File: src/rtl/mem_arb_pkg.sv
// Shared types for the unified-memory port arbiter: FSM state encoding,
// owner encoding and the arbitration helper used on simultaneous requests.
package mem_arb_pkg;

    typedef enum logic [1:0] {
        IDLE   = 2'd0,
        ACCESS = 2'd1,
        RESP   = 2'd2
    } arb_state_t;

    typedef enum logic {
        OWN_IF = 1'b0,
        OWN_D  = 1'b1
    } owner_t;

    // Pick the next owner from the two request lines. With rr_en set, a tie
    // goes to whichever requester did not own the previous access; otherwise
    // the data port always wins a tie.
    function automatic owner_t pick_owner(
        input logic   if_req,
        input logic   d_req,
        input owner_t last_owner,
        input bit     rr_en
    );
        owner_t sel;
        if (if_req && d_req) begin
            if (rr_en) begin
                sel = (last_owner == OWN_IF) ? OWN_D : OWN_IF;
            end else begin
                sel = OWN_D;
            end
        end else if (d_req) begin
            sel = OWN_D;
        end else begin
            sel = OWN_IF;
        end
        return sel;
    endfunction

endpackage

File: src/rtl/mem_arb_wait_cnt.sv
// Loadable down-counter with a zero flag; times the ACCESS phase of the
// memory port arbiter. Saturates at zero.
module mem_arb_wait_cnt #(
    parameter int unsigned W = 1
) (
    input  logic         clk,
    input  logic         reset,
    input  logic         load,
    input  logic [W-1:0] load_val,
    input  logic         dec,
    output logic         zero
);

    logic [W-1:0] cnt;

    // Load has priority over decrement; decrement stops at zero.
    always_ff @(posedge clk) begin
        if (reset) begin
            cnt <= '0;
        end else if (load) begin
            cnt <= load_val;
        end else if (dec && (cnt != '0)) begin
            cnt <= cnt - 1'b1;
        end
    end

    // Zero flag marks the last ACCESS cycle.
    always_comb begin
        zero = (cnt == '0);
    end

endmodule

File: src/rtl/mem_port_arbiter.sv
// Shares one single-port memory between the instruction-fetch requester (IF)
// and the data load/store requester (D). Each access is IDLE -> ACCESS
// (MEM_LAT cycles) -> RESP, with a one-cycle grant pulse at launch and a
// one-cycle valid pulse in RESP.
// Build option: define MEM_ARB_RR_EN for round-robin on simultaneous
// requests; otherwise the data port has fixed priority.
module mem_port_arbiter
    import mem_arb_pkg::*;
#(
    parameter int unsigned AW      = 32,
    parameter int unsigned DW      = 32,
    parameter int unsigned MEM_LAT = 1
) (
    input  logic          clk,
    input  logic          reset,
    input  logic          if_req,
    input  logic [AW-1:0] if_addr,
    output logic          if_gnt,
    output logic          if_valid,
    output logic [DW-1:0] if_rdata,
    input  logic          d_req,
    input  logic          d_we,
    input  logic [AW-1:0] d_addr,
    input  logic [DW-1:0] d_wdata,
    output logic          d_gnt,
    output logic          d_valid,
    output logic [DW-1:0] d_rdata,
    output logic          mem_en,
    output logic          mem_we,
    output logic [AW-1:0] mem_addr,
    output logic [DW-1:0] mem_wdata,
    input  logic [DW-1:0] mem_rdata,
    output logic          busy
);

`ifdef MEM_ARB_RR_EN
    localparam bit RR_EN = 1'b1;
`else
    localparam bit RR_EN = 1'b0;
`endif

    localparam int unsigned CW = $clog2(MEM_LAT) + 1;
    localparam logic [CW-1:0] WAIT_LOAD = CW'(MEM_LAT - 1);

    arb_state_t state;
    arb_state_t state_n;
    owner_t     owner;
    owner_t     last_owner;
    owner_t     grant_owner;
    logic       cap_we;
    logic       launch;
    logic       finish;
    logic       wait_zero;

    mem_arb_wait_cnt #(
        .W (CW)
    ) u_wait_cnt (
        .clk      (clk),
        .reset    (reset),
        .load     (launch),
        .load_val (WAIT_LOAD),
        .dec      (state == ACCESS),
        .zero     (wait_zero)
    );

    // State register; reset aborts any access in flight.
    always_ff @(posedge clk) begin
        if (reset) begin
            state <= IDLE;
        end else begin
            state <= state_n;
        end
    end

    // Next state, launch/finish strobes, arbitration and busy.
    always_comb begin
        state_n     = state;
        launch      = 1'b0;
        finish      = 1'b0;
        grant_owner = pick_owner(if_req, d_req, last_owner, RR_EN);
        busy        = (state != IDLE);
        case (state)
            IDLE: begin
                if (if_req || d_req) begin
                    state_n = ACCESS;
                    launch  = 1'b1;
                end
            end
            ACCESS: begin
                if (wait_zero) begin
                    state_n = RESP;
                    finish  = 1'b1;
                end
            end
            RESP: begin
                state_n = IDLE;
            end
            default: begin
                state_n = IDLE;
            end
        endcase
    end

    // Launch: capture the winner's request and pulse grant/mem_en for one cycle.
    // Address and write data stay in the capture registers so requester
    // changes during ACCESS cannot reach the memory.
    always_ff @(posedge clk) begin
        if (reset) begin
            owner      <= OWN_IF;
            last_owner <= OWN_IF;
            cap_we     <= 1'b0;
            mem_en     <= 1'b0;
            mem_we     <= 1'b0;
            mem_addr   <= '0;
            mem_wdata  <= '0;
            if_gnt     <= 1'b0;
            d_gnt      <= 1'b0;
        end else begin
            mem_en <= 1'b0;
            mem_we <= 1'b0;
            if_gnt <= 1'b0;
            d_gnt  <= 1'b0;
            if (launch) begin
                owner      <= grant_owner;
                last_owner <= grant_owner;
                mem_en     <= 1'b1;
                if (grant_owner == OWN_D) begin
                    cap_we    <= d_we;
                    mem_we    <= d_we;
                    mem_addr  <= d_addr;
                    mem_wdata <= d_wdata;
                    d_gnt     <= 1'b1;
                end else begin
                    cap_we    <= 1'b0;
                    mem_addr  <= if_addr;
                    mem_wdata <= '0;
                    if_gnt    <= 1'b1;
                end
            end
        end
    end

    // Completion: latch read data on the last ACCESS cycle and pulse valid in RESP.
    // Stores leave d_rdata untouched.
    always_ff @(posedge clk) begin
        if (reset) begin
            if_valid <= 1'b0;
            d_valid  <= 1'b0;
            if_rdata <= '0;
            d_rdata  <= '0;
        end else begin
            if_valid <= 1'b0;
            d_valid  <= 1'b0;
            if (finish) begin
                if (owner == OWN_IF) begin
                    if_valid <= 1'b1;
                    if_rdata <= mem_rdata;
                end else begin
                    d_valid <= 1'b1;
                    if (!cap_we) begin
                        d_rdata <= mem_rdata;
                    end
                end
            end
        end
    end

endmodule

File: config.mk
export PLATFORM = asap7
export DESIGN_NAME = mem_port_arbiter
export DESIGN_NICKNAME = d
export VERILOG_FILES = /design/src/rtl/mem_arb_pkg.sv /design/src/rtl/mem_arb_wait_cnt.sv /design/src/rtl/mem_port_arbiter.sv
export SDC_FILE = /design/constraint.sdc
export NUM_CORES = 1
export LEC_CHECK = 0
export BUFFER_PORTS_ARGS = -buffer_cell BUFx2_ASAP7_75t_R
export CAP_MARGIN = 20
export CORE_ASPECT_RATIO = 1.75
export CORE_MARGIN = 1
export CORE_UTILIZATION = 40
export CORNER = BC
export DETAILED_ROUTE_END_ITERATION = 6
export PLACE_DENSITY = 0.68
export SLEW_MARGIN = 25
export SYNTH_ARGS = -nofsm -noshare
export SYNTH_HDL_FRONTEND = slang
export SYNTH_SLANG_ARGS = --single-unit
File: constraint.sdc
# times in ps, capacitances in fF
create_clock -name clk -period 490 [get_ports clk]
set_input_delay 49 -clock clk [delete_from_list [all_inputs] [get_ports clk]]
set_output_delay 49 -clock clk [all_outputs]
set_load 1 [all_outputs]
# Yosys cells after proc, flatten, opt, wreduce, memory -nomap -nowiden
# Cells that the tools add are included.
# Widths: inputs -> output; s select.
word_totals:
  word_cells: 50
  out_inout_bits: 135
  input_bits: 133
  ff_bits: 139
op_classes:
  add_sub_neg: 1
  mux: 17
  eq_ne: 3
  n_bitwise: 4
  reduce_logical: 11
op_table:
  columns: ["cell", "n"]
  rows:
  - ["$mux 32", 2]
  - ["$mux 1", 12]
  - ["$reduce_or 2->1", 3]
  - ["$mux 2", 2]
  - ["$ne 2x2->1 const B", 2]
  - ["$not 1->1", 4]
  - ["$pmux 2 s2", 1]
  - ["$reduce_and 2->1", 2]
  - ["$reduce_and 3->1", 1]
  - ["$eq 2x1->1 const B", 1]
  - ["$logic_and 1x1->1", 2]
  - ["$logic_not 2->1", 1]
  - ["$reduce_bool 2->1", 1]
  - ["$logic_or 1x1->1", 1]
  - ["$sub 1x1->1 const B", 1]

# Logic depth before layout (Yosys ltp)
# Gate-level depths: netlist of run 1.
depth:
  word_depth: 5
  mapped_depth: 5
  ltp_nobuf: 3

# Cells and area by module
# A second synthesis of run 1 with hierarchy kept.
hier_totals:
  hier_cells: 680
  area_unflattened_um2: 90.702
modules_own_cells:
  columns: ["module", "instances", "area_each_um2", "cells_each", "seq_area_each_um2"]
  rows:
  - ["mem_port_arbiter", 1, 90.119, 676, 40.241]
  - ["mem_arb_wait_cnt", 1, 0.583, 4, 0.292]

# Worst setup path after synthesis of run 1
# OpenSTA, ideal clock, no wires.
synth_path:
  path_type: "reg-to-reg"
  from: "register state[1]"
  to: "register mem_addr[25]"
  t_arrival_ps: 152.0
  n_path_buf: 2
  setup_time_ps: 13.9
  synth_period_minus_slack_ps: 165.8
  setup_slack_ps: 324.2
  t_required_ps: 476.1
  stages_incl_launch_ff: 6
  cell_sequence: "DFFHQNx1 OA211x2 OR2x2 BUFx6f BUFx12f OAI22x1"
synth_via:
  elab_chain_len: 2
synth_rtl:
  columns: ["element", "line", "source"]
  rows:
  - ["from (decl)", "mem_port_arbiter.sv:45", "arb_state_t state;"]
  - ["from (signal assigned)", "mem_port_arbiter.sv:71", "state <= state_n;"]
  - ["$logic_not 2->1", "mem_port_arbiter.sv:82", "case (state)"]
  - ["$mux 1", "mem_port_arbiter.sv:82", null]
  - ["to (signal assigned)", "mem_port_arbiter.sv:130", "mem_addr <= d_addr;"]
  - ["to (signal assigned)", "mem_port_arbiter.sv:135", "mem_addr <= if_addr;"]
  - ["to (decl)", "mem_port_arbiter.sv:30", "output logic [AW-1:0] mem_addr,"]
# Every way passes these cells.
# A chain may end at the register's enable or synchronous reset.

# Worst setup path in the final report of run 1
layout_path:
  from: "register state[1]"
  to: "register if_rdata[11]"
layout_via:
  elab_chain_len: 3
layout_rtl:
  columns: ["element", "line", "source"]
  rows:
  - ["$eq 2x1->1", "mem_port_arbiter.sv:82", null]
  - ["$mux 1", "mem_port_arbiter.sv:82", null]
  - ["$reduce_and 2->1 (no source line)", null, null]
  - ["to (signal assigned)", "mem_port_arbiter.sv:157", "if_rdata <= mem_rdata;"]
  - ["to (decl)", "mem_port_arbiter.sv:20", "output logic [DW-1:0] if_rdata,"]
# Every way passes these cells.

==> impl_metrics.tcl, run 1 <==
set metrics [dict create \
    outcome "finished, final reports clean" \
    fillCellCount 1169 \
    syn_inst 679 \
    cts_buffer_depth 2 \
    grt_max_degree 67 \
    cp_max_fo 33 \
    worstSetupStartpointType "flop" \
    placed_area_um2 107 \
    globalplace.congestion 0.543 \
    drt_iter0_drc 142 \
    hold_viol_final 0 \
    maxSlewHeadroom 0.416 \
    wl_m4_um 208 \
    syn2layout_area_growth_pct 32.4 \
    ir_worst_vdd_mv 5.06 \
    final_nets 1081 \
    cp-end-kind "flop" \
    clk_latency_ps 61 \
    power.leakage_nw 65.8 \
    clock-sinks 139 \
    period_share 0.512 \
    cts_max_level 4 \
    p_seq_frac 0.401 \
    place_inst 1040 \
    cts_setup_buffers 0 \
    chipWidth_um 13.2 \
    worstSetupPathType "reg2reg" \
    clk_pin_slew_ps 13 \
    antenna_cells 0 \
    p_switching_mw 0.293 \
    ys_ff_latch 139 \
    syn_area_um2 87.8 \
    wl_per_cell_um 2.01 \
    switching_share 0.238 \
    grt_overflow_total 0 \
    grt_first_pass_wirelength_mm 3.39 \
    rsz0062_at_grt "no" \
    dr.pass1.iters 3 \
    clock-root-buffer "BUFx4" \
    ys_warn_count 1 \
    viasPerCell 6.16 \
    synthDistinctLibCells 22 \
    dpl_worst_slack_ps 204 \
    layout_min_cycle_time_ps 251 \
    drv_cap 0 \
    tns_ps 0 \
    cp.arrival_ps 302 \
    syn_nets 812 \
    fin_cells 1104 \
    drive_gt1_frac 0.428 \
    whs_ps 11.0 \
    final_core_util 0.538 \
    hold_class "in2reg" \
    clkPwrFrac 0.442 \
    wirelength_m2_um 740 \
    setup-violations-final 0 \
    vias 6799 \
    postSynthAreaPerCell_um2 0.129 \
    coreArea_um2 216 \
    ys_seq_area_frac 0.461 \
    route.detailed.drc 0 \
    cts-resized-gates 0 \
    max_slew.worst_pin.slew_ps 187 \
    dr_wl_m3_mm 1.10 \
    antenna_left 0 \
    track_usage 0.0952 \
    die_y_um 21.6 \
    ios 268 \
    final_area_um2 116 \
    grt_pass1_vias 6718 \
    cts_tree "built" \
    hpwl_mm 1.63 \
    fin_total_pwr_mw 1.23 \
    rows 72 \
    slew_violations 0 \
    power_density_nw_per_um2 10600 \
    p_comb_frac 0.157 \
    die_area_um2 285 \
    fin_skew_ps 2.83 \
    start_util 0.406 \
    required_ps 541 \
    fin_ws_ps 239 \
    intPower_mw 0.936 \
    drt-total-wl_mm 2.22 \
    fmax_ghz 3.99 \
    port_buffers 267 \
    numCtsBuffers 17 \
]
==> cells in the mapped netlist <==
| cell type | n | area (um2) |
|---|---|---|
| AO22x1 | 33 | 4.33 |
| BUFx3 | 10 | 0.875 |
| NAND2x2 | 2 | 0.292 |
| NOR2x1 | 2 | 0.175 |
| OR3x1 | 1 | 0.0875 |
| OA211x2 | 34 | 3.97 |
| DFFHQNx1 | 139 | 40.5 |
| AO21x1 | 1 | 0.0875 |
| AOI211x1 | 32 | 5.60 |
| OR2x2 | 1 | 0.0875 |
| AND4x2 | 1 | 0.117 |
| OR4x1 | 35 | 3.57 |
| NAND2x1 | 34 | 2.97 |
| BUFx6f | 1 | 0.146 |
| OA21x2 | 32 | 3.27 |
| BUFx2 | 43 | 3.13 |
| BUFx12f | 3 | 0.787 |
| AND2x2 | 3 | 0.262 |
| INVx1 | 207 | 9.05 |
| OAI22x1 | 32 | 4.67 |
| AND5x1 | 32 | 3.73 |
| AND3x1 | 1 | 0.0875 |
==> registers in the layout, indices dropped and copies added (netlist names), 2 cells and up <==
| name | count |
|---|---|
| mem_addr | 32 |
| state | 2 |
| d_rdata | 32 |
| if_rdata | 32 |
| mem_wdata | 32 |
==> routing by layer <==
layer  track usage  share of wire  vias to the layer above
M1               -              -                     2786
M6               0              0                        0
M3           0.199           0.50                      446
M5          0.0491          0.076                        0
M7               0              0                        -
M4          0.0416          0.094                      166
M2           0.177           0.33                     3401
==> critical path, cell delays in order (launching register included) <==
cell	delay, ps
DFFHQNx1	54
AND2x2	48
AND3x1	86
OA211x2	38
==> what timing repair did <==
action                                  4_1_cts  5_1_grt
endpoints found under the hold margin        33        0
hold buffers                                 33        0
endpoints found under the setup margin        0        0
==> cells in the final DEF (no fill, tap or decap), types with 5 or more instances in the layout <==
cell type | netlist | layout
BUFx3 | 10 | 5
INVx1 | 207 | 207
OA21x2 | 32 | 32
BUFx12 | 0 | 6
AO22x1 | 33 | 33
AND5x1 | 32 | 32
BUFx10 | 0 | 18
NAND2x1 | 34 | 34
OAI22x1 | 32 | 32
AOI211x1 | 32 | 32
DFFHQNx1 | 139 | 139
OA211x2 | 34 | 34
OR4x1 | 35 | 35
BUFx2 | 43 | 300
==> power groups by stage <==
| stage | logic, mW | registers, mW | clock network (mW) |
|---|---|---|---|
| final | 0.193 | 0.493 | 0.543 |
| after global routing | 0.204 | 0.494 | 0.562 |
| after CTS | 0.195 | 0.493 | 0.548 |
| after detailed placement | 0.188 | 0.506 | 0 |
| after global placement | 0.187 | 0.505 | 0 |
| after floorplan | 0.126 | 0.503 | 0 |
==> cell families (layout without fill, tap and decap cells) <==
family | Yosys count | count (layout) | share of synthesized area
buffers and inverters | 264 | 545 | 0.159
AOI/OAI and AO/OA | 164 | 164 | 0.250
and+or+nand+nor | 112 | 112 | 0.130
DFF | 139 | 139 | 0.461
==> area by class of cell <==
cell class / count / area [um2] / area share
clock buffers: 27 / 6.20 / 0.0533
inverters: 207 / 9.05 / 0.0778
multi-input cells: 276 / 33.3 / 0.286
well taps: 144 / 4.20 / 0.0361
repair buffers: 307 / 22.7 / 0.195
clock inverters: 4 / 0.321 / 0.00276
flip-flops and latches: 139 / 40.5 / 0.348
==> worst paths after layout <==
| kind | start | to | slack, ps | cells past startpoint |
|---|---|---|---|---|
| worst min-delay path | if_addr[7] | mem_addr[7] | 11 | 4 |
| worst max-delay path | state[1] | if_rdata[11] | 239 | 3 |
| worst min register to register | mem_addr[29] | mem_addr[29] | 35 | 1 |
| worst max register to register | state[1] | if_rdata[11] | 239 | 3 |
(Power assumes the default switching activity.)
==> run 2: changes to the inputs <==
--- a/config.mk
+++ b/config.mk
@@ -12,7 +12,7 @@
 export CORE_UTILIZATION = 40
 export CORNER = BC
 export DETAILED_ROUTE_END_ITERATION = 6
-export PLACE_DENSITY = 0.68
+export PLACE_DENSITY = 0.7
 export SLEW_MARGIN = 25
 export SYNTH_ARGS = -nofsm -noshare
 export SYNTH_HDL_FRONTEND = slang
==> constraint.sdc (replaced) <==
# times in ps, capacitances in fF
create_clock -name clk -period 210 [get_ports clk]
set_input_delay 21 -clock clk [delete_from_list [all_inputs] [get_ports clk]]
set_output_delay 21 -clock clk [all_outputs]
set_load 1 [all_outputs]
==> impl_metrics.tcl, run 2 (synthesis results as in run 1) <==
set metrics [dict create \
    outcome "finished, final reports clean" \
    setup-violations-final 0 \
    start_util 0.406 \
    r2r_slack_ps 0.4 \
    gr-usage-m3 0.232 \
    clk_pin_slew_ps 12 \
    grt_first_pass_wirelength_mm 3.82 \
    rows 72 \
    drt-total-wl_mm 2.53 \
    grt-busiest-layer "M3" \
    ios 268 \
    r2r-end "mem_addr[10]" \
    wl_per_cell_um 1.88 \
    power_density_nw_per_um2 21800 \
    power.leakage_nw 76.9 \
    die_y_um 21.6 \
    port_buffers 267 \
    grtUsagem4 0.0402 \
    drive_gt1_frac 0.543 \
    hold_viol_final 0 \
    reg2regPathDepth 5 \
    track_usage 0.106 \
    grt_pass1_vias 7750 \
    grt_max_degree 66 \
    maxSlewHeadroom 0.672 \
    max_slew.worst_pin.slew_ps 105 \
    layout_common_cells "BUFx2, INVx1, DFFHQNx1" \
    chipWidth_um 13.2 \
    worstSetupPathType "reg2reg" \
    clk_latency_ps 61 \
    cp_max_fo 32 \
    cp-end-kind "flop" \
    required_ps 263 \
    slew_violations 0 \
    route.detailed.drc 0 \
    die_area_um2 285 \
    cts-resized-gates 0 \
    rsz0062_at_grt "no" \
    clock-root-buffer "BUFx4" \
    drv_cap 0 \
    grt_overflow_total 0 \
    layout_min_cycle_time_ps 210 \
    cts_max_level 4 \
    cts_buffer_depth 2 \
    cts_tree "built" \
    clock-sinks 139 \
    ir_worst_vdd_mv 13.9 \
    holdPathEnd "d_gnt" \
    grt_use_m2 0.196 \
    vias 8065 \
    fin_skew_ps 2.85 \
    tns_ps 0 \
    hold_path_depth 2 \
    hpwl_mm 1.64 \
    final_area_um2 134 \
    dr.pass1.iters 3 \
    antenna_cells 0 \
    antenna_left 0 \
    final_common_cell "BUFx2" \
    worstSetupStartpointType "flop" \
    holdCritStartpoint "d_req" \
    final_nets 1323 \
    coreArea_um2 216 \
    fmax_ghz 4.77 \
    r2r_start "state[1]" \
    syn2layout_area_growth_pct 52.2 \
    final_core_util 0.618 \
    numCtsBuffers 17 \
    placed_area_um2 108 \
    viasPerCell 5.99 \
    drt_iter0_drc 103 \
    globalplace.congestion 0.546 \
    period_share 0.998 \
    hold_class "in2reg" \
    cp.arrival_ps 262 \
]
==> run 2: cell types whose count changed in the layout (fill, tap and decap cells not counted), sizes merged <==
cell / previous run / this run
BUF: 334 / 575
INV: 211 / 212
==> run 2: worst max-delay path, stage by stage (launching register included) <==
cell and delay (ps):
DFFHQNx1 53, OA211x2 44, OR2x2 20, BUFx6f 20
OAI22x1 20, BUFx2 17
==> run 2: through the flow <==
step	instances	worst slack [ps]	hold WS, ps	power, mW
floorplan	679	44.2	23.9	1.47
global placement	1050	30.3	35.1	1.62
detailed placement	1050	28.0	35.3	1.62
CTS	1299	17.5	-18.1	2.89
global route	1346	2.33	0.931	2.98
finish	1346	0.358	3.21	2.91
==> run 2: worst max path at each step <==
stage | startpoint | to | slack (ps) | cells past startpoint
after floorplan | state[1] | mem_addr[25] | 44 | 5
after global placement | state[1] | d_rdata[14] | 30 | 4
after detailed placement | state[1] | d_rdata[15] | 28 | 4
after CTS | state[1] | mem_addr[17] | 18 | 5
after global routing | state[1] | mem_addr[6] | 2 | 5
final | state[1] | mem_addr[10] | 0.4 | 5
==> run 2: final cells by class <==
cell class	count	area, um2
fillers	997	82.5
repair buffers	549	40.6
flip-flops and latches	139	40.5
multi-input cells	276	33.3
inverters	207	9.05
clock buffers	26	5.64
well taps	144	4.20
clock inverters	5	0.423
==> run 2: report_power, final <==
group,switching (mW),internal (mW)
registers,0.0381,1.11
logic,0.265,0.310
clock network,0.416,0.771
==> run 2: metal layers <==
layer | up-vias | routed length (um)
M1 | 3270 | -
M2 | 4081 | 825
M3 | 556 | 1310
M4 | 158 | 238
M5 | 0 | 164
M6 | 0 | 0
M7 | - | 0
==> run 2: repair_timing <==
item	in CTS	in global routing
hold buffers	218	47
setup buffers	0	0
hold endpoints to repair	130	63
==> run 3: changes to the inputs <==
--- a/config.mk
+++ b/config.mk
@@ -12,7 +12,8 @@
 export CORE_UTILIZATION = 40
 export CORNER = BC
 export DETAILED_ROUTE_END_ITERATION = 6
-export PLACE_DENSITY = 0.7
+export PLACE_DENSITY = 0.68
+export SETUP_SLACK_MARGIN = 15.0
 export SLEW_MARGIN = 25
 export SYNTH_ARGS = -nofsm -noshare
 export SYNTH_HDL_FRONTEND = slang
==> constraint.sdc (replaced) <==
# times in ps, capacitances in fF
create_clock -name clk -period 230 [get_ports clk]
set_input_delay 23 -clock clk [delete_from_list [all_inputs] [get_ports clk]]
set_output_delay 23 -clock clk [all_outputs]
set_load 1 [all_outputs]
==> impl_metrics.tcl, run 3 (synthesis results as in run 1) <==
set metrics [dict create \
    worstSetupPathType "reg2reg" \
    layout_common_cells "BUFx2, INVx1, DFFHQNx1" \
    wirelength_m2_um 847 \
    power_density_nw_per_um2 20400 \
    slew_violations 0 \
    cp.arrival_ps 262 \
    ios 268 \
    ir_worst_vdd_mv 10.8 \
    hold_viol_final 0 \
    final_common_cell "BUFx2" \
    grt_pass1_vias 7888 \
    max_slew.worst_pin.slew_ps 114 \
    route.detailed.drc 0 \
    chipWidth_um 13.2 \
    grt_max_degree 66 \
    final_area_um2 134 \
    antenna_left 0 \
    cp-end-kind "flop" \
    cts_buffer_depth 2 \
    start_util 0.406 \
    rsz0062_at_grt "no" \
    die_area_um2 285 \
    outcome "finished, final reports clean" \
    dr_wl_m3_mm 1.33 \
    hold_class "in2reg" \
    power.leakage_nw 77.1 \
    place_inst 1052 \
    vias 8103 \
    rows 72 \
    worstSetupStartpointType "flop" \
    fin_skew_ps 6.01 \
    cts_setup_buffers 0 \
    clk_latency_ps 64 \
    setup-violations-final 0 \
    drt_iter0_drc 104 \
    whs_ps 0.897 \
    syn2layout_area_growth_pct 52.4 \
    fin_cells 1343 \
    wl_per_cell_um 1.89 \
    dr.pass1.iters 4 \
    viasPerCell 6.03 \
    cp_max_fo 15 \
    hpwl_mm 1.67 \
    drive_gt1_frac 0.542 \
    drv_cap 0 \
    maxSlewHeadroom 0.645 \
    fmax_ghz 4.78 \
    drt-total-wl_mm 2.54 \
    coreArea_um2 216 \
    globalplace.congestion 0.557 \
    cts_max_level 4 \
    grt_overflow_total 0 \
    grt_first_pass_wirelength_mm 3.84 \
    placed_area_um2 108 \
    period_share 0.909 \
    die_y_um 21.6 \
    wl_m4_um 207 \
    final_nets 1319 \
    fin_total_pwr_mw 2.73 \
    numCtsBuffers 17 \
    required_ps 283 \
    layout_min_cycle_time_ps 209 \
    track_usage 0.106 \
    clock-root-buffer "BUFx4" \
    port_buffers 267 \
    cts_tree "built" \
    clk_pin_slew_ps 12 \
    clock-sinks 139 \
    antenna_cells 0 \
    fillCellCount 1050 \
    tns_ps 0 \
]
run 3: cell count changes in the layout (fill, tap and decap cells not counted), sizes merged:
cell | before | now
INV | 212 | 214
BUF | 575 | 570
run 3: per-stage QoR:
stage,util,setup WS [ps]
finish,0.619,20.8
global route,0.619,15.1
CTS,0.606,22.7
detailed placement,0.501,36.9
global placement,0.501,38.4
floorplan,-,64.2
run 3: power by group:
group	total (mW)	internal [mW]	switching, mW	leakage, nW
clock	1.16	0.755	0.408	6.28
combinational	0.525	0.282	0.243	48.1
sequential	1.05	1.01	0.0339	22.7
run 3: final timing paths:
check / cells after the start / slack [ps] / startpoint / end
setup / recovery: 5 / 21 / state[1] / mem_addr[18]
hold / removal: 3 / 0.9 / mem_rdata[11] / if_rdata[11]
setup reg to reg: 5 / 21 / state[1] / mem_addr[18]
hold reg to reg: 1 / 35 / mem_addr[0] / mem_addr[0]
run 3: critical path, stage by stage (launching register included):
cell and delay, ps:
DFFHQNx1 53, OA211x2 44, OR2x2 30, BUFx3 34, OAI22x1 15, BUFx2 16
run 3: cell type report:
cell class / count / area, um2 / share of cell area
Inverter: 207 / 9.05 / 0.0677
Clock inverter: 7 / 0.671 / 0.00501
Clock buffer: 25 / 5.89 / 0.0440
Multi-Input combinational cell: 276 / 33.3 / 0.249
Timing Repair Buffer: 545 / 40.2 / 0.300
Sequential cell: 139 / 40.5 / 0.303
Tap cell: 144 / 4.20 / 0.0314
run 3: metal layers:
metal / global-route usage / part of all wire
M7: 0 / 0
M6: 0 / 0
M5: 0.0488 / 0.063
M4: 0.0402 / 0.081
M3: 0.232 / 0.52
M2: 0.196 / 0.33
run 3: timing repair:
item / CTS / global route
resized for setup: 0 / 0
hold buffers: 220 / 39
endpoints found under the hold margin: 125 / 46
